`src/rtl/frame_wr_ctrl_if.sv`:
```
// frame_wr_ctrl_if: burst command handshake between the
// frame write scheduler (master) and the AXI write engine (slave).
interface frame_wr_ctrl_if;
    logic        valid;
    logic        ready;
    logic [31:0] addr;
    logic [8:0]  len;
    logic        done;

    modport master (
        output valid, addr, len,
        input  ready, done
    );

    modport slave (
        input  valid, addr, len,
        output ready, done
    );
endinterface

```
`src/rtl/frame_wr_ctrl.sv`:
```
// frame_wr_ctrl: video write-side burst scheduler with frame-buffer rotation.
// Define FRAME_SKIP_EN to skip the buffer currently held by the read side.
module frame_wr_ctrl #(
    parameter int          NUM_FB         = 3,
    parameter logic [31:0] FB_BASE        = 32'h0,
    parameter logic [31:0] FB_STRIDE      = 32'h0080_0000,
    parameter int          BYTES_PER_BEAT = 8,
    parameter int          PIX_PER_BEAT   = 2,
    parameter int          BURST_LEN      = 16,
    parameter int          FIFO_AW        = 9,
    parameter int          AF_MARGIN      = 32
) (
    input  logic             clock,
    input  logic             rst_n,
    input  logic             enable,
    input  logic [15:0]      vactive,
    input  logic [15:0]      hactive,
    input  logic             falign,
    input  logic             ealign,
    input  logic             odata_vld,
    input  logic [FIFO_AW:0] fifo_count,
    input  logic [1:0]       rd_frame_index,
    frame_wr_ctrl_if.master  cmd,
    output logic             fifo_almost_full,
    output logic             fifo_flush,
    output logic [1:0]       wr_frame_index,
    output logic             frame_done,
    output logic             frame_err
);

    localparam int          BEAT_SH = $clog2(BYTES_PER_BEAT);
    localparam int          PIX_SH  = $clog2(PIX_PER_BEAT);
    localparam logic [31:0] AF_TH   = 32'(2**FIFO_AW - AF_MARGIN);
    localparam logic [1:0]  LAST_FB = 2'(NUM_FB - 1);

    typedef enum logic [2:0] {
        IDLE, WAIT_FRAME, WAIT_DATA, ISSUE,
        WAIT_DONE, FRAME_END, ABORT
    } state_t;

    state_t      state;
    logic [1:0]  nxt_fb;
    logic [31:0] remaining;
    logic [31:0] addr;

    logic        start;
    logic [1:0]  sel_fb;
    logic [31:0] prod;
    logic [32:0] rnd;
    logic [31:0] beats;
    logic [31:0] fb_addr;
    logic [8:0]  nlen;
    logic        data_ok;
    logic        unused_in;

    function automatic logic [1:0] fb_inc(input logic [1:0] i);
        return (i >= LAST_FB) ? 2'd0 : i + 2'd1;
    endfunction

    assign start = falign & odata_vld;

    always_comb begin
        sel_fb = nxt_fb;
`ifdef FRAME_SKIP_EN
        if (NUM_FB >= 3 && sel_fb == rd_frame_index)
            sel_fb = fb_inc(sel_fb);
`endif
    end

`ifdef FRAME_SKIP_EN
    assign unused_in = ealign;
`else
    assign unused_in = ^{rd_frame_index, ealign};
`endif

    assign prod    = 32'(hactive) * 32'(vactive);
    assign rnd     = {1'b0, prod} + 33'(PIX_PER_BEAT - 1);
    assign beats   = 32'(rnd >> PIX_SH);
    assign fb_addr = FB_BASE + 32'(sel_fb) * FB_STRIDE;
    assign nlen    = (remaining < 32'(BURST_LEN)) ?
                     remaining[8:0] : 9'(BURST_LEN);
    assign data_ok = 32'(fifo_count) >= 32'(nlen);

    always_ff @(posedge clock or negedge rst_n) begin
        if (!rst_n) begin
            state            <= IDLE;
            nxt_fb           <= '0;
            remaining        <= '0;
            addr             <= '0;
            cmd.valid        <= 1'b0;
            cmd.addr         <= '0;
            cmd.len          <= '0;
            fifo_almost_full <= 1'b0;
            fifo_flush       <= 1'b0;
            wr_frame_index   <= '0;
            frame_done       <= 1'b0;
            frame_err        <= 1'b0;
        end else begin
            frame_done       <= 1'b0;
            frame_err        <= 1'b0;
            fifo_flush       <= 1'b0;
            fifo_almost_full <= 32'(fifo_count) >= AF_TH;
            unique case (state)
                IDLE: begin
                    if (enable) state <= WAIT_FRAME;
                end
                WAIT_FRAME: begin
                    if (!enable) begin
                        state <= IDLE;
                    end else if (start) begin
                        wr_frame_index <= sel_fb;
                        nxt_fb         <= fb_inc(sel_fb);
                        addr           <= fb_addr;
                        remaining      <= beats;
                        if (beats == 0) begin
                            frame_done <= 1'b1;
                            state      <= FRAME_END;
                        end else begin
                            state <= WAIT_DATA;
                        end
                    end
                end
                WAIT_DATA: begin
                    if (start) begin
                        frame_err  <= 1'b1;
                        fifo_flush <= 1'b1;
                        state      <= WAIT_FRAME;
                    end else if (data_ok) begin
                        cmd.valid <= 1'b1;
                        cmd.addr  <= addr;
                        cmd.len   <= nlen;
                        state     <= ISSUE;
                    end
                end
                ISSUE: begin
                    if (cmd.ready) begin
                        cmd.valid <= 1'b0;
                        remaining <= remaining - 32'(cmd.len);
                        addr      <= addr + (32'(cmd.len) << BEAT_SH);
                        frame_err <= start;
                        state     <= start ? ABORT : WAIT_DONE;
                    end else if (start) begin
                        // nothing in flight yet: withdraw and flush at once
                        cmd.valid  <= 1'b0;
                        frame_err  <= 1'b1;
                        fifo_flush <= 1'b1;
                        state      <= WAIT_FRAME;
                    end
                end
                WAIT_DONE: begin
                    if (start) begin
                        frame_err <= 1'b1;
                        if (cmd.done) begin
                            fifo_flush <= 1'b1;
                            state      <= WAIT_FRAME;
                        end else begin
                            state <= ABORT;
                        end
                    end else if (cmd.done) begin
                        if (remaining == 0) begin
                            frame_done <= 1'b1;
                            state      <= FRAME_END;
                        end else begin
                            state <= WAIT_DATA;
                        end
                    end
                end
                FRAME_END: begin
                    state <= enable ? WAIT_FRAME : IDLE;
                end
                ABORT: begin
                    frame_err <= start;
                    if (cmd.done) begin
                        fifo_flush <= 1'b1;
                        state      <= WAIT_FRAME;
                    end
                end
                default: state <= IDLE;
            endcase
        end
    end

endmodule

```
`src/flat_wrapper.sv`:
```
// flat-port wrapper written by rule: the top's interface ports become plain ports
module frame_wr_ctrl_flat 
#(
    parameter int          NUM_FB         = 3,
    parameter logic [31:0] FB_BASE        = 32'h0,
    parameter logic [31:0] FB_STRIDE      = 32'h0080_0000,
    parameter int          BYTES_PER_BEAT = 8,
    parameter int          PIX_PER_BEAT   = 2,
    parameter int          BURST_LEN      = 16,
    parameter int          FIFO_AW        = 9,
    parameter int          AF_MARGIN      = 32
)
  (clock, rst_n, enable, vactive, hactive, falign, ealign, odata_vld, fifo_count, rd_frame_index, fifo_almost_full, fifo_flush, wr_frame_index, frame_done, frame_err, cmd_valid, cmd_addr, cmd_len, cmd_ready, cmd_done);
  frame_wr_ctrl_if cmd_i ();
  input  logic clock;
  input  logic rst_n;
  input  logic enable;
  input  logic [15:0] vactive;
  input  logic [15:0] hactive;
  input  logic falign;
  input  logic ealign;
  input  logic odata_vld;
  input  logic [FIFO_AW:0] fifo_count;
  input  logic [1:0] rd_frame_index;
  output logic fifo_almost_full;
  output logic fifo_flush;
  output logic [1:0] wr_frame_index;
  output logic frame_done;
  output logic frame_err;
  output wire logic [$bits(cmd_i.valid)-1:0] cmd_valid;
  output wire logic [$bits(cmd_i.addr)-1:0] cmd_addr;
  output wire logic [$bits(cmd_i.len)-1:0] cmd_len;
  input wire logic [$bits(cmd_i.ready)-1:0] cmd_ready;
  input wire logic [$bits(cmd_i.done)-1:0] cmd_done;
  assign cmd_valid = cmd_i.valid;
  assign cmd_addr = cmd_i.addr;
  assign cmd_len = cmd_i.len;
  assign cmd_i.ready = cmd_ready;
  assign cmd_i.done = cmd_done;
  frame_wr_ctrl #(.NUM_FB(NUM_FB), .FB_BASE(FB_BASE), .FB_STRIDE(FB_STRIDE), .BYTES_PER_BEAT(BYTES_PER_BEAT), .PIX_PER_BEAT(PIX_PER_BEAT), .BURST_LEN(BURST_LEN), .FIFO_AW(FIFO_AW), .AF_MARGIN(AF_MARGIN)) u_core (.clock(clock), .rst_n(rst_n), .enable(enable), .vactive(vactive), .hactive(hactive), .falign(falign), .ealign(ealign), .odata_vld(odata_vld), .fifo_count(fifo_count), .rd_frame_index(rd_frame_index), .cmd(cmd_i), .fifo_almost_full(fifo_almost_full), .fifo_flush(fifo_flush), .wr_frame_index(wr_frame_index), .frame_done(frame_done), .frame_err(frame_err));
endmodule
```
`config.mk`:
```
export PLATFORM = asap7
export DESIGN_NAME = frame_wr_ctrl_flat
export DESIGN_NICKNAME = d
export VERILOG_FILES = /design/src/rtl/frame_wr_ctrl_if.sv /design/src/rtl/frame_wr_ctrl.sv /design/src/flat_wrapper.sv
export SDC_FILE = /design/constraint.sdc
export NUM_CORES = 1
export LEC_CHECK = 0
export ABC_AREA = 1
export BUFFER_PORTS_ARGS = -buffer_cell BUFx2_ASAP7_75t_R
export CORE_ASPECT_RATIO = 1.1
export CORE_MARGIN = 1.2
export CORE_UTILIZATION = 50
export CORNER = WC
export DETAILED_ROUTE_END_ITERATION = 8
export PLACE_DENSITY_LB_ADDON = 0.1
export SETUP_SLACK_MARGIN = 15.0
export SYNTH_ARGS = -nofsm -noshare
export SYNTH_HDL_FRONTEND = slang
export SYNTH_SLANG_ARGS = --single-unit
```
`constraint.sdc`:
```
# times in ps, capacitances in fF
create_clock -name clock -period 1380 [get_ports clock]
set_input_delay 69 -clock clock [delete_from_list [all_inputs] [get_ports clock]]
set_output_delay 69 -clock clock [all_outputs]
set_load 2 [all_outputs]
```
`asap7_excerpts/config.mk`:
```
# Excerpt of asap7/config.mk
# A value set with ?= is a default, which the design's own settings replace.
export DONT_USE_CELLS          = *x1p*_ASAP7* *xp*_ASAP7*
export DONT_USE_CELLS          += SDF* ICG*
export IO_PLACER_H             ?= M4
export IO_PLACER_V             ?= M5
export PLACE_DENSITY ?= 0.60
export MIN_ROUTING_LAYER       ?= M2
export MIN_CLK_ROUTING_LAYER   ?= M4
export MAX_ROUTING_LAYER       ?= M7
```
`asap7_excerpts/tech.lef`:
```
# Excerpt of asap7/lef/asap7_tech_1x_201209.lef
LAYER M1
  TYPE ROUTING ;
  DIRECTION VERTICAL ;
  PITCH 0.036 ;
  WIDTH 0.018 ;
END M1
LAYER M2
  TYPE ROUTING ;
  DIRECTION HORIZONTAL ;
  WIDTH 0.018 ;
  PITCH 0.045 0.036 ;
END M2
LAYER M3
  TYPE ROUTING ;
  DIRECTION VERTICAL ;
  PITCH 0.036 ;
  WIDTH 0.018 ;
END M3
LAYER M4
  TYPE ROUTING ;
  DIRECTION HORIZONTAL ;
  PITCH 0.048 ;
  WIDTH 0.024 ;
END M4
LAYER M5
  TYPE ROUTING ;
  DIRECTION VERTICAL ;
  PITCH 0.048 ;
  WIDTH 0.024 ;
END M5
LAYER M6
  TYPE ROUTING ;
  DIRECTION HORIZONTAL ;
  PITCH 0.064 ;
  WIDTH 0.032 ;
END M6
LAYER M7
  TYPE ROUTING ;
  DIRECTION VERTICAL ;
  PITCH 0.064 ;
  WIDTH 0.032 ;
  TYPE ROUTING ;
  DIRECTION VERTICAL ;
END M7
# Excerpt of asap7/lef/asap7sc7p5t_28_R_1x_220121a.lef
SITE asap7sc7p5t
  CLASS CORE ;
  SIZE 0.054 BY 0.270 ;
END asap7sc7p5t
```
`asap7_excerpts/setRC.tcl`:
```
# Excerpt of asap7/setRC.tcl
# kohm/um and fF/um, for estimates until the routed wires are extracted.
set_layer_rc -layer M2 -resistance 4.62311E-02 -capacitance 1.84542E-01
set_layer_rc -layer M3 -resistance 3.63251E-02 -capacitance 1.53955E-01
set_layer_rc -layer M4 -resistance 2.03083E-02 -capacitance 1.89434E-01
set_layer_rc -layer M5 -resistance 1.93005E-02 -capacitance 1.71593E-01
set_layer_rc -layer M6 -resistance 1.18619E-02 -capacitance 1.76146E-01
set_layer_rc -layer M7 -resistance 1.25311E-02 -capacitance 1.47030E-01
set_wire_rc -signal -resistance 3.23151E-02 -capacitance 1.73323E-01
set_wire_rc -clock -resistance 5.13971E-02 -capacitance 1.44549E-01
```
`asap7_excerpts/cells.lib`:
```
/* An excerpt, not the whole library; the values are those that the flow read. Cells: for some kinds
   of gate, the type with the most instances after synthesis of the first run. It also covers part
   of the worst setup path after synthesis of the first run. Some of that path's arcs have their
   delay table, in full. Units and nominal conditions, the same in each file, are given once. Other
   cells, attributes and tables are omitted. */
/* asap7/lib/NLDM/asap7sc7p5t_AO_RVT_SS_nldm_211120.lib.gz */
library (asap7sc7p5t_AO_RVT_SS_nldm_211120) {
  delay_model : table_lookup;
  capacitive_load_unit (1,ff);
  leakage_power_unit : "1pW";
  time_unit : "1ps";
  voltage_unit : "1V";
  nom_temperature : 100;
  nom_voltage : 0.63;
  operating_conditions (PVT_0P63V_100C) {
    process : 1;
    temperature : 100;
    voltage : 0.63;
  }
  cell (AO21x1_ASAP7_75t_R) {
    area : 0.08748;
    leakage_power () {
      value : 1595.57;
    }
    pin (Y) {
      direction : output;
      function : "(A1 * A2) + (B)";
      max_capacitance : 46.08;
    }
    pin (A1) {
      direction : input;
      capacitance : 0.514506;
    }
    pin (A2) {
      direction : input;
      capacitance : 0.528252;
    }
    pin (B) {
      direction : input;
      capacitance : 0.529141;
    }
  }
}
/* asap7/lib/NLDM/asap7sc7p5t_INVBUF_RVT_SS_nldm_220122.lib.gz */
library (asap7sc7p5t_INVBUF_RVT_SS_nldm_211120) {
  lu_table_template (delay_template_7x7_x1) {
    variable_1 : input_net_transition;
    variable_2 : total_output_net_capacitance;
  }
  cell (BUFx2_ASAP7_75t_R) {
    area : 0.0729;
    pin (Y) {
      direction : output;
      function : "A";
      max_capacitance : 92.16;
      timing () {
        related_pin : "A";
        timing_sense : positive_unate;
        timing_type : combinational;
        cell_fall (delay_template_7x7_x1) {
          index_1 ("5, 10, 20, 40, 80, 160, 320");
          index_2 ("1.44, 2.88, 5.76, 11.52, 23.04, 46.08, 92.16");
          values ( \
            "27.6902, 32.3373, 40.2369, 54.6986, 82.7959, 138.678, 250.223", \
            "29.3422, 33.9744, 41.8852, 56.3616, 84.4575, 140.361, 251.908", \
            "32.9584, 37.607, 45.5072, 60.0092, 88.1342, 144.035, 255.588", \
            "39.9892, 44.6455, 52.5143, 66.8659, 94.9252, 150.788, 262.339", \
            "51.0861, 56.051, 64.2226, 78.8034, 106.827, 162.144, 273.686", \
            "65.5947, 71.0918, 79.6918, 94.6481, 122.853, 178.479, 288.892", \
            "84.2326, 90.3932, 99.7744, 115.247, 143.56, 199.475, 310.949" \
          );
        }
      }
    }
    pin (A) {
      direction : input;
      capacitance : 0.5065;
    }
  }
  cell (INVx1_ASAP7_75t_R) {
    area : 0.04374;
    leakage_power () {
      value : 707.158;
    }
    pin (Y) {
      direction : output;
      function : "!A";
      max_capacitance : 46.08;
    }
    pin (A) {
      direction : input;
      capacitance : 0.578766;
    }
  }
}
/* asap7/lib/NLDM/asap7sc7p5t_SIMPLE_RVT_SS_nldm_211120.lib.gz */
library (asap7sc7p5t_SIMPLE_RVT_SS_nldm_211120) {
  lu_table_template (delay_template_7x7_x1) {
    variable_1 : input_net_transition;
    variable_2 : total_output_net_capacitance;
  }
  cell (AND2x2_ASAP7_75t_R) {
    area : 0.08748;
    leakage_power () {
      value : 2258.46;
    }
    pin (Y) {
      direction : output;
      function : "(A * B)";
      max_capacitance : 92.16;
    }
    pin (A) {
      direction : input;
      capacitance : 0.447496;
    }
    pin (B) {
      direction : input;
      capacitance : 0.490388;
    }
  }
  cell (FAx1_ASAP7_75t_R) {
    area : 0.20412;
    leakage_power () {
      value : 2874.07;
    }
    pin (CON) {
      direction : output;
      function : "(!A * !B) + (!A * !CI) + (!B * !CI)";
      max_capacitance : 46.08;
    }
    pin (SN) {
      direction : output;
      function : "(A * B * !CI) + (A * !B * CI) + (!A * B * CI) + (!A * !B * !CI)";
      max_capacitance : 46.08;
    }
    pin (A) {
      direction : input;
      capacitance : 1.68142;
    }
    pin (B) {
      direction : input;
      capacitance : 1.83977;
    }
    pin (CI) {
      direction : input;
      capacitance : 1.3961;
    }
  }
  cell (NOR2x1_ASAP7_75t_R) {
    area : 0.08748;
    leakage_power () {
      value : 1352.53;
    }
    pin (Y) {
      direction : output;
      function : "(!A * !B)";
      max_capacitance : 46.08;
    }
    pin (A) {
      direction : input;
      capacitance : 0.940205;
    }
    pin (B) {
      direction : input;
      capacitance : 0.955654;
    }
  }
  cell (OR3x1_ASAP7_75t_R) {
    area : 0.08748;
    pin (Y) {
      direction : output;
      function : "(A) + (B) + (C)";
      max_capacitance : 46.08;
      timing () {
        related_pin : "A";
        timing_sense : positive_unate;
        timing_type : combinational;
        cell_fall (delay_template_7x7_x1) {
          index_1 ("5, 10, 20, 40, 80, 160, 320");
          index_2 ("0.72, 1.44, 2.88, 5.76, 11.52, 23.04, 46.08");
          values ( \
            "40.2782, 45.7847, 54.8203, 70.3233, 98.9317, 154.837, 266.233", \
            "41.0128, 46.5391, 55.5728, 71.062, 99.6926, 155.596, 266.997", \
            "43.2267, 48.7517, 57.772, 73.2835, 101.901, 157.831, 269.216", \
            "48.7704, 54.2611, 63.2867, 78.7947, 107.433, 163.352, 274.741", \
            "58.1873, 64.1409, 73.3708, 89.0467, 117.685, 173.83, 285.179", \
            "71.2779, 77.2032, 86.6937, 102.781, 132.016, 187.896, 299.295", \
            "89.822, 96.1613, 106.068, 122.492, 151.865, 208.502, 320.693" \
          );
        }
      }
    }
    pin (A) {
      direction : input;
      capacitance : 0.549179;
    }
    pin (B) {
      direction : input;
      capacitance : 0.510903;
    }
    pin (C) {
      direction : input;
      capacitance : 0.511424;
    }
  }
}
```
# Word-level counts from Yosys, hierarchy flattened
# Index checks and enable logic that the tools add are counted.
word_totals:
  input_bits: 52
  ram_bits: 0
  ff_bits: 117
  memories: 0
  output_inout_bits: 48
  romBits: 0
  wordCells: 96
  latch_bits: 0
classes:
  muxes: 45
  reduce_logical: 11
  n_shift: 0
  multipliers: 1
  addsub: 4
  order_cmp: 4
  eq_ne: 17
  bitwise: 2
  div: 0
ops:
  columns: ["operator", "n"]
  rows:
  - ["$mux W32", 6]
  - ["$pmux W32 S2", 2]
  - ["$logic_not A32 Y1", 2]
  - ["$mux W3", 13]
  - ["$add A32 B1 Y33 const B", 1]
  - ["$add A32 B12 Y32", 1]
  - ["$lt A32 B5 Y1 const B", 1]
  - ["$mul A16 B16 Y32", 1]
  - ["$sub A32 B9 Y32", 1]
  - ["$pmux W3 S7", 1]
  - ["$mux W1", 16]
  - ["$ge A10 B9 Y1", 1]
  - ["$ge A10 B9 Y1 const B", 1]
  - ["$ne A2 B2 Y1 const B", 5]
  - ["$eq A3 B3 Y1 const B", 3]
  - ["$mux W9", 1]
  - ["$ne A3 B2 Y1 const B", 3]
  - ["$reduce_and A4 Y1", 2]
  - ["$eq A3 B2 Y1 const B", 2]
  - ["$reduce_and A3 Y1", 2]
  - ["$reduce_and A6 Y1", 1]
  - ["$mux W2", 2]
  - ["$ne A2 B1 Y1 const B", 2]
  - ["$pmux W1 S2", 2]
  - ["11 further kinds", 12]

# Depth between registers and ports, before layout
# Gate-level depths: netlist of the first run.
logic_depth:
  depth_word: 7
  depth_mapped: 31
  ltp_nobuf: 29

# Least setup slack after synthesis of the first run
# No wires, ideal clock.
synth_path:
  kind: "input to register"
  start: "in hactive[14]"
  end: "reg u_core.frame_done"
  setup_ps: 38.3
  arrival_ps: 1217.9
  slack_ps: 123.9
  required_time_ps: 1341.7
  path_buffers: 2
  stages: 28
  path_cell_list: "BUFx2 -> BUFx2 -> AND2x2 -> FAx1 -> INVx1 -> FAx1 -> INVx1 -> FAx1 -> INVx1 -> FAx1 -> INVx1 -> FAx1 -> INVx1 -> FAx1 -> XOR2x2 -> INVx1 -> OR3x1 -> OA21x2 -> OA21x2 -> OAI21x1 -> NAND2x1 -> AOI21x1 -> AOI21x1 -> XNOR2x1 -> INVx1 -> AND4x1 -> NAND3x1 -> OAI21x1"
synth_via:
  elab_chain_len: 7
synth_rtl:
  columns: ["element", "line_no", "source"]
  rows:
  - ["start: declaration", "flat_wrapper.sv:19", "input logic [15:0] hactive;"]
  - ["$mul A16 B16 Y32", "frame_wr_ctrl.sv:76", "assign prod = 32'(hactive) * 32'(vactive);"]
  - ["$add A32 B1 Y33", "frame_wr_ctrl.sv:77", "assign rnd = {1'b0, prod} + 33'(PIX_PER_BEAT - 1);"]
  - ["$logic_not A32 Y1", "frame_wr_ctrl.sv:115", "if (beats == 0) begin"]
  - ["$mux W1", "frame_wr_ctrl.sv:115", null]
  - ["$mux W1", "frame_wr_ctrl.sv:110", "end else if (start) begin"]
  - ["$mux W1", "frame_wr_ctrl.sv:108", "if (!enable) begin"]
  - ["$pmux W1 S2", "frame_wr_ctrl.sv:103", "unique case (state)"]
  - ["end signal: assignment", "frame_wr_ctrl.sv:96", "frame_done <= 1'b0;"]
  - ["end signal: assignment", "frame_wr_ctrl.sv:99", "frame_done <= 1'b0;"]
  - ["end signal: assignment", "frame_wr_ctrl.sv:116", "frame_done <= 1'b1;"]
  - ["end: declaration", "frame_wr_ctrl.sv:27", "output logic frame_done,"]
# Every way passes these cells.
# A chain may end at the register's enable or synchronous reset.

# Worst setup path in the final report of the first run
layout_path:
  start: "in vactive[1]"
  end: "reg u_core.frame_done"
layout_via:
  elab_chain_len: 7
layout_rtl:
  columns: ["element", "line_no", "source"]
  rows:
  - ["start: declaration", "flat_wrapper.sv:18", "input logic [15:0] vactive;"]
  - ["$mul A16 B16 Y32", "frame_wr_ctrl.sv:76", null]
  - ["$add A32 B1 Y33", "frame_wr_ctrl.sv:77", null]
  - ["$logic_not A32 Y1", "frame_wr_ctrl.sv:115", null]
  - ["$mux W1", "frame_wr_ctrl.sv:115", null]
  - ["$mux W1", "frame_wr_ctrl.sv:110", null]
  - ["$mux W1", "frame_wr_ctrl.sv:108", null]
  - ["$pmux W1 S2", "frame_wr_ctrl.sv:103", null]
# Every way passes these cells.

# Cells and area after synthesis of the first run, for the excerpt's cell types
synth_cells_by_type:
  columns: ["lib_cell", "n", "area_um2"]
  rows:
  - ["INVx1", 482, 21.083]
  - ["AND2x2", 299, 26.157]
  - ["FAx1", 187, 38.170]
  - ["AO21x1", 144, 12.597]
  - ["NOR2x1", 127, 11.110]
  - ["BUFx2", 87, 6.342]
  - ["OR3x1", 17, 1.487]
  - ["types not in the excerpt (40)", 698, 112.383]
  - ["total", 2041, 229.329]

# Cell delays on the worst setup path before layout of the first run
# No wires, ideal clock.
synth_path_start:
  kind: "input to register"
  input_arrival_ps: 69.0
synth_path_arcs:
  columns: ["lib_cell", "pins", "edges", "input_slew_ps", "load_fF", "cell_delay_ps"]
  rows:
  - ["BUFx2", "A->Y", "fall->fall", 0.0, 3.64, 32.8]
  - ["BUFx2", "A->Y", "fall->fall", 25.5, 5.34, 46.3]
  - ["AND2x2", "A->Y", "fall->fall", 33.5, 1.84, 41.2]
  - ["FAx1", "B->CON", "fall->rise", 17.6, 1.86, 49.6]
  - ["FAx1", "CON->SN", "rise->fall", 84.1, 0.58, 30.9]
  - ["INVx1", "A->Y", "fall->rise", 36.4, 1.39, 25.2]
  - ["FAx1", "CI->SN", "rise->rise", 29.8, 0.58, 54.0]
  - ["INVx1", "A->Y", "rise->fall", 53.2, 1.40, 26.0]
  - ["FAx1", "CI->CON", "fall->rise", 27.1, 1.70, 47.0]
  - ["FAx1", "CON->SN", "rise->fall", 80.7, 0.58, 30.4]
  - ["INVx1", "A->Y", "fall->rise", 36.4, 1.39, 25.2]
  - ["FAx1", "CI->SN", "rise->fall", 29.8, 0.58, 58.7]
  - ["[6 not listed]", null, null, null, null, null]
  - ["OR3x1", "A->Y", "fall->fall", 14.4, 0.53, 40.5]
  - ["OA21x2", "B->Y", "fall->fall", 18.7, 1.04, 28.7]
  - ["OA21x2", "A1->Y", "fall->fall", 17.8, 1.17, 38.4]
  - ["OAI21x1", "B->Y", "fall->rise", 16.5, 1.78, 16.0]
  - ["NAND2x1", "B->Y", "rise->fall", 39.3, 0.88, 18.6]
  - ["AOI21x1", "A2->Y", "fall->rise", 20.3, 2.45, 30.0]
  - ["AOI21x1", "A2->Y", "rise->fall", 46.9, 1.40, 23.5]
  - ["XNOR2x1", "B->Y", "fall->fall", 26.6, 2.21, 40.6]
  - ["INVx1", "A->Y", "fall->rise", 32.1, 2.96, 34.4]
  - ["AND4x1", "A->Y", "rise->rise", 48.6, 1.17, 54.5]
  - ["NAND3x1", "B->Y", "rise->fall", 29.7, 0.87, 18.5]
  - ["OAI21x1", "A2->Y", "fall->rise", 19.4, 0.53, 17.5]
synth_path_end:
  arrival_ps: 1217.9
  required_time_ps: 1341.7
  slack_ps: 123.9

==> summary.txt, run 1 <==
Status
  – Outcome: finished, final reports clean

Floorplanning
  – # rows: 82
  – Die Area: approximately 570 um^2
  – Starting density of the core: between 50% and 60%
  – Die Ht: about 25 um
  – CORE AREA: roughly 450 um^2
  – Die width: about 23 um
  – Boundary Pins: 100

Synth
  – Synth Register Bits: approximately 110
  – Synth area leaders: DFFASRHQNx1 (18%), FAx1 (17%), AND2x2 (11%)
  – Cells after Synth: around 2000
  – Post-synthesis cell area: between 200 and 250 um^2
  – Sequential area share after synthesis: ~18%
  – Async SR Flop Fraction: 100.0%
  – Number of library cell types mapped by synthesis: 47
  – Warnings from Yosys: 1
  – Post-synth top area cell: DFFASRHQNx1
  – Avg Inst Size Synth: 0.1124 um^2
  – Top cell type's share of synthesized area: around 18%
  – Main flop type after synthesis: DFFASRHQNx1

STA
  – Worst hold slack: ~16 ps
  – Final Slew Violations: 0
  – Final setup TNS: 0 ps
  – RSZ-0062 raised after global routing: false
  – Worst slew pin tran: 193.5 ps
  – Fmax: between 800 and 900 MHz
  – Clock skew: approximately 5.5 ps
  – Tmin final: ~1200 ps
  – Slew headroom: between 30% and 40%
  – Setup violators final: 0
  – Final worst path period share: 89.91%
  – Final hold vios: 0

GRT
  – Largest net degree at the start of global routing: slightly below 60
  – Layer with the highest usage: M3
  – Vias in the first global route: ~15000
  – M3 GRT Util: 21.02%
  – GR Util M2: 20.73%
  – Total grt overflow: 0
  – First-pass GRT wire length: approximately 7.1 mm
  – GR Util M4: 1.262%
  – Global Route Usage Sum: a little under a tenth

Critical path
  – Kind of critical path: in2reg
  – Slowest-stage cell, CP: FAx1
  – CP delay by family, top: adder cells
  – Worst Setup End Kind: flop
  – WP data arrival: about 1300 ps
  – Bufs and invs on worst path: 8
  – Worst Path Max Fanout: 12
  – WP data required: approximately 1400 ps
  – Worst Setup Start Kind: primary input
  – Worst path max stage delay: 104 ps

Clocking
  – Post-cts sizing count: 0
  – H-tree levels: 3
  – Hold_buf cts: 0
  – Worst-skew pair later-pin latency: 82 ps
  – CTS root buf: BUFx8
  – CTS tree: built
  – Clock transition at the registers of the reported paths: around 29 ps
  – Clock tree buffer depth: 2
  – Setup bufs post-CTS: 0
  – Clk sink count: between 100 and 150
  – CTS Buf Count: 9

Route
  – Routed wire length: around 4.2 mm
  – Drt via density: 6.540
  – Via count: around 15000
  – Wirelength per Cell: roughly 1.8 um
  – 1st-iter DRT viols: just under 300
  – Final ANT Viol Nets: 0
  – DR DRC count: 0
  – Pre-Repair DR Iteration Count: 4

Cells and area
  – Share of cells above drive strength 1: between 20% and 30%
  – Final Net Count: 2429
  – Area Growth Syn to Fin: 6.110%
  – Final instance area: approximately 240 um^2
  – # diodes: 0
  – Most frequent cells in the layout: INVx1 (481), AND2x2 (299), FAx1 (187)
  – Commonest non-fill, non-tap cell in the layout: INVx1

Run
  – Max_cap viols: 0

Placement
  – DP Area: 240.7 um^2
  – IO buf count: 89
  – Dpl hpwl: between 3 and 4 mm
  – GP Congestion: 0.5523

Worst hold path
  – Min-Delay Path Class: in2reg
-- final cells by class --
class / instances / area, um^2
clock buffer: 12 / 2.027
multi-input combinational: 1349 / 159.9
sequential: 107 / 40.56
clock inverter: 4 / 0.5978
tie: 114 / 4.986
inverter: 489 / 21.53
tap: 164 / 4.782
timing repair buffer: 120 / 8.967
fill: 2614 / 207.4
-- sequential cells by signal, summed over array words and instances, names as in the netlist --
name                     count
u_core.frame_done            1
u_core.cmd.len               5
u_core.addr                 29
u_core.remaining            32
u_core.cmd.addr             29
u_core.fifo_almost_full      1
u_core.nxt_fb                2
u_core.fifo_flush            1
u_core.cmd.valid             1
u_core.frame_err             1
u_core.state                 3
u_core.wr_frame_index        2
-- kinds of logic after synthesis --
group	Yosys count	share of synthesized area, %
AND/OR/NAND/NOR	680	27.28
other	2	0.03815
flip-flops	107	17.69
buffers and inverters	583	12.56
XOR/XNOR	150	10.52
AO/OA/AOI/OAI	325	14.88
adder cells (fa/ha/maj)	194	17.04
-- cells in the mapped netlist (all sizes together), types with 15 or more instances --
cell type	n
OAI21	53
AOI21	48
XOR2	126
AO32	18
XNOR2	24
AND3	88
NAND3	15
NAND2	95
DFFASRHQN	107
OA21	31
BUF	94
INV	489
OR3	17
AO21	144
FA	187
NOR2	128
AND2	301
-- path summary, 6_finish.rpt --
check,from,endpoint,slack (ps),depth (start not counted)
max,vactive[1],u_core.frame_done,139,27
min,fifo_count[9],u_core.fifo_almost_full,16,2
max reg2reg,u_core.remaining[0],u_core.remaining[30],424,20
min reg2reg,u_core.remaining[19],u_core.remaining[19],87,1
max in group asynchronous,rst_n,u_core.cmd.valid,1167,2
min in group asynchronous,rst_n,u_core.cmd.addr[19],22,1
-- metrics by stage --
stage	setup WS, ps	std cells	utilization (%)
global route	81.23	2359	53.99
CTS	143.2	2359	53.99
global placement	56.06	2343	53.41
floorplan	123.9	2153	-
finish	139.2	2359	53.99
detailed placement	52.12	2343	53.41
-- per-layer routing --
layer | up-vias | share of wire, % | wire length (um)
M1 | 5938 | - | -
M2 | 8869 | 38 | 1602
M3 | 574 | 56 | 2346
M4 | 48 | 5.4 | 230
M5 | 0 | 1.1 | 46
M6 | 0 | 0 | 0
M7 | - | 0 | 0
Power of run 1 is left out: the tool's default activity adds up to more than one toggle a clock period on the data nets, which glitch-free logic cannot reach.
==> run 2: changes to the inputs <==
- GPL_TIMING_DRIVEN: not set -> 0
==> run 2 against run 1 <==
Die area is the same; cell count is 2.2% higher; first-iteration DRC count is 8.5% lower; routed wire length is 7.4% higher; highest routed layer unchanged.
==> summary.txt, run 2 (synthesis results as in run 1) <==
Status
  – Outcome: finished, final reports clean

Route
  – Final ANT Viol Nets: 0
  – Wirelength per Cell: between 1.5 and 2 um
  – Via count: 15847
  – Drt via density: roughly 6.6
  – Routed wire length: between 4 and 5 mm
  – 1st-iter DRT viols: 270
  – Pre-Repair DR Iteration Count: 4
  – DR DRC count: 0

Critical path
  – Worst Setup Start Kind: primary input
  – CP most frequent cell: INVx1
  – R2R cell count: 20
  – Reg-to-reg slack, setup: about 430 ps
  – WP data arrival: 1327 ps
  – Worst path max stage delay: ~85 ps
  – Reg2Reg Capture Point: u_core.remaining[30]
  – FF-to-FF Start: u_core.remaining[0]
  – Worst Setup End Kind: flop
  – Slowest-stage cell, CP: FAx1
  – Kind of critical path: in2reg
  – WP data required: 1429 ps
  – Worst Path Max Fanout: 10

Floorplanning
  – Boundary Pins: 100
  – Die width: about 23 um
  – CORE AREA: ~450 um^2
  – # rows: 82
  – Die Area: 567.3 um^2
  – Starting density of the core: between 50% and 60%
  – Die Ht: 24.86 um

GRT
  – Vias in the first global route: between 15000 and 20000
  – Largest net degree at the start of global routing: between 40 and 50
  – Global Route Usage Sum: around a tenth
  – First-pass GRT wire length: around 7.5 mm
  – Total grt overflow: 0

Cells and area
  – Final instance area: roughly 250 um^2
  – Biggest register: u_core.remaining
  – Max reg flops: 32
  – Share of cells above drive strength 1: between 30% and 40%
  – Post-layout util: 55.05%
  – Regs by FF count: u_core.remaining x32, u_core.addr x29, u_core.cmd.addr x29
  – Commonest non-fill, non-tap cell in the layout: INVx1
  – Non-filler cells, final: 2412
  – Area Growth Syn to Fin: 8.195%
  – Most frequent cells in the layout: INVx1 (482), AND2x2 (299), FAx1 (187)
  – # diodes: 0
  – Final Net Count: around 2500

STA
  – Final setup TNS: 0 ps
  – Tmin final: 1278 ps
  – Slew headroom: about half
  – Final worst path period share: around 93%
  – Clock skew: ~7.3 ps
  – Setup violators final: 0
  – Worst slew pin tran: around 160 ps
  – RSZ-0062 raised after global routing: false
  – Final Slew Violations: 0
  – Final hold vios: 0
  – Fmax: roughly 780 MHz

Clocking
  – CTS Buf Count: 9
  – Clock transition at the registers of the reported paths: 32 ps
  – CTS root buf: BUFx8
  – Post-cts sizing count: 0
  – H-tree levels: 3
  – Worst-skew pair later-pin latency: approximately 84 ps
  – Clk sink count: around 110
  – Clock tree buffer depth: 2
  – CTS tree: built

Run
  – Max_cap viols: 0

Placement
  – Dpl hpwl: ~4.0 mm
  – IO buf count: 75
  – GP Congestion: approximately 0.58
  – DP Cell Count: between 2000 and 2500
  – DP Area: between 200 and 250 um^2

Worst hold path
  – Min-Delay Path Class: in2async
-- run 2: worst max-delay path, delay by kind of cell --
family	cells	cell delay [ps]
adders and majority gates	6	400
buffers and inverters	11	392
and+or+nand+nor	5	188
AOI/OAI and AO/OA	6	166
xor gates and xnor gates	2	104
-- run 2: layout make-up --
class                           count  area (um^2)
Fill cell                        2573        202.6
Sequential cell                   107        40.56
Tie cell                          114        4.986
Buffer                             94        7.275
Inverter                          489        21.52
Multi-Input combinational cell   1349        159.9
Clock inverter                      5       0.7290
Timing Repair Buffer               79        6.430
Clock buffer                       11        1.954
Tap cell                          164        4.782
-- run 2: worst max path at each step --
stage	startpoint	end	slack [ps]	cells past startpoint
after floorplan	hactive[14]	u_core.frame_done	124	28
after global placement	hactive[3]	u_core.frame_done	-8	29
after detailed placement	hactive[3]	u_core.frame_done	-21	29
after CTS	hactive[3]	u_core.frame_done	71	29
after global routing	hactive[3]	u_core.frame_done	31	30
final	hactive[3]	u_core.frame_done	102	30
-- run 2: through the flow --
step	setup slack [ps]	hold WS, ps
final	102.4	11.82
after global routing	30.71	8.851
after CTS	71.30	10.38
after detailed placement	-20.86	87.73
after global placement	-7.570	86.58
after floorplan	123.9	40.75
-- run 2: what timing repair did --
item                                    in CTS  in global routing
endpoints found under the setup margin       0                  1
setup buffers                                0                  1
hold buffers                                 1                  0
hold endpoints to repair                    29                  0
-- run 2: routing by layer --
metal  wire length (um)  track usage (%)
M2                 1662            21.62
M3                 2540            23.05
M4                  271            1.295
M5                   63            1.402
M6                    0                0
M7                    0                0
Power of run 2 is left out for the same reason.
==> run 3: changes to the inputs <==
- RECOVER_POWER: not set -> 100
==> run 3 against run 2 <==
The flow now finishes with violations (max-slew violations); critical endpoint is now u_core.state[2]; largest cell class unchanged; critical path depth is 2 higher; first-iteration DRC count is 9.3% lower; worst hold slack better by 2.2 ps; cell count stayed put; non-clock buffer count stayed put; final area is 0.31% lower; sequential share of layout area is 0.051 points higher; via count is 0.11% higher; setup slack worse by 11 ps; utilization is 0.17 points lower; sequential cell count stayed put; count of clock-buffer cells in the layout stayed put.
==> summary.txt, run 3 (synthesis results as in run 1) <==
Route
  – Routed wire length: 4.531 mm
  – 1st-iter DRT viols: around 250
  – Drt via density: around 6.6
  – Pre-Repair DR Iteration Count: 4
  – DR DRC count: 0
  – Wirelength per Cell: ~1.9 um
  – Final ANT Viol Nets: 0
  – Via count: 15864

STA
  – Slew headroom: -2.196%
  – Final Slew Violations: 47
  – Final hold vios: 0
  – Setup violators final: 0
  – Fmax: 775.9 MHz
  – Worst slew pin tran: 327.0 ps
  – Worst hold slack: between 10 and 15 ps
  – Final Worst Setup Slack: 91.13 ps
  – Clock skew: between 6 and 7 ps
  – Tmin final: about 1300 ps
  – RSZ-0062 raised after global routing: false
  – Final worst path period share: between 90% and 100%

Cells and area
  – Regs by FF count: u_core.remaining x32, u_core.addr x29, u_core.cmd.addr x29
  – Area Growth Syn to Fin: 7.858%
  – Share of cells above drive strength 1: around a third
  – # diodes: 0
  – Post-layout util: 54.88%
  – Number of fill cells in the layout: approximately 2600
  – Most frequent cells in the layout: INVx1 (486), AND2x2 (299), FAx1 (187)
  – Commonest non-fill, non-tap cell in the layout: INVx1
  – Biggest register: u_core.remaining
  – Final Net Count: approximately 2500
  – Max reg flops: 32

GRT
  – Total grt overflow: 0
  – Global Route Usage Sum: around 9.9%
  – Largest net degree at the start of global routing: 47
  – GR Util M4: under 10%
  – Vias in the first global route: roughly 15000
  – Layer with the highest usage: M3
  – M3 GRT Util: between 20% and 30%
  – First-pass GRT wire length: 7.509 mm
  – GR Util M2: roughly 22%

Critical path
  – Reg2Reg Capture Point: u_core.remaining[30]
  – CP most frequent cell: INVx1
  – WP data required: approximately 1400 ps
  – Worst Setup Start Kind: primary input
  – R2R cell count: 20
  – Worst Setup End Kind: flop
  – Worst Path Max Fanout: 10
  – Reg-to-reg slack, setup: about 430 ps
  – WP data arrival: 1338 ps
  – Kind of critical path: in2reg
  – FF-to-FF Start: u_core.remaining[0]
  – Worst path max stage delay: around 84 ps
  – Slowest-stage cell, CP: FAx1

Clocking
  – CTS Buf Count: 9
  – CTS root buf: BUFx8
  – CTS tree: built
  – Post-cts sizing count: 0
  – Worst-skew pair later-pin latency: approximately 83 ps
  – Clock tree buffer depth: 2
  – Clock transition at the registers of the reported paths: 30 ps
  – H-tree levels: 3
  – Clk sink count: 107

Status
  – Outcome: complete, but fails checks
  – Failing checks: max-slew violations

Worst hold path
  – Min-Delay Path Class: in2reg
  – Hold depth: 2
  – Hold Path End: u_core.fifo_almost_full
  – Hold_sp: fifo_count[9]

Floorplanning
  – Die width: around 23 um
  – Die Ht: around 25 um
  – # rows: a little over 80
  – Boundary Pins: 100
  – Die Area: ~570 um^2
  – CORE AREA: between 400 and 500 um^2
  – Starting density of the core: approximately half

Run
  – Max_cap viols: 0

Placement
  – DP Worst Slack: -20.86 ps
  – IO buf count: 75
  – Dpl hpwl: roughly 4 mm
  – GP Congestion: around 0.58
==> run 3: worst max-delay path by stage <==
stage	to	slack [ps]	from	cells past startpoint
final	u_core.state[2]	91	hactive[3]	32
after global routing	u_core.state[2]	19	hactive[3]	32
after CTS	u_core.frame_done	71	hactive[3]	29
after detailed placement	u_core.frame_done	-21	hactive[3]	29
after global placement	u_core.frame_done	-8	hactive[3]	29
after floorplan	u_core.frame_done	124	hactive[14]	28
==> run 3: timing repair <==
item                                   4_1_cts  5_1_grt
endpoints found under the hold margin       29        0
setup buffers                                0        1
setup endpoints to repair                    0        1
hold buffers                                 1        0
==> run 3: critical path: cells and delay by family <==
family | cells | cell delay [ps]
AOI/OAI and AO/OA | 7 | 190
buffers and inverters | 12 | 413
xor gates and xnor gates | 2 | 98
adders and majority gates | 6 | 398
and+or+nand+nor | 5 | 161
==> run 3: per-stage QoR <==
step / setup TNS, ps / cell area, um^2 / std cells
floorplan: 0 / 234.2 / 2153
global placement: -7.570 / 244.5 / 2392
detailed placement: -54.61 / 245.3 / 2394
CTS: 0 / 248.0 / 2411
global route: 0 / 247.4 / 2412
finish: 0 / 247.4 / 2412
==> run 3: area by class of cell <==
class	count	area, um^2	area share [%]
clock inverter	5	0.7290	0.2947
tap	164	4.782	1.933
buffer	94	7.232	2.924
tie	114	4.986	2.016
sequential	107	40.56	16.40
clock buffer	11	1.954	0.7899
timing repair buffer	79	5.759	2.328
inverter	489	21.46	8.677
multi-input combinational	1349	159.9	64.64
==> run 3: routing by layer <==
metal | routed length (um) | up-vias
M1 | - | 6044
M6 | 0 | 0
M4 | 278 | 61
M5 | 64 | 0
M3 | 2531 | 667
M2 | 1657 | 9092
M7 | 0 | -
Power of run 3 is left out for the same reason.
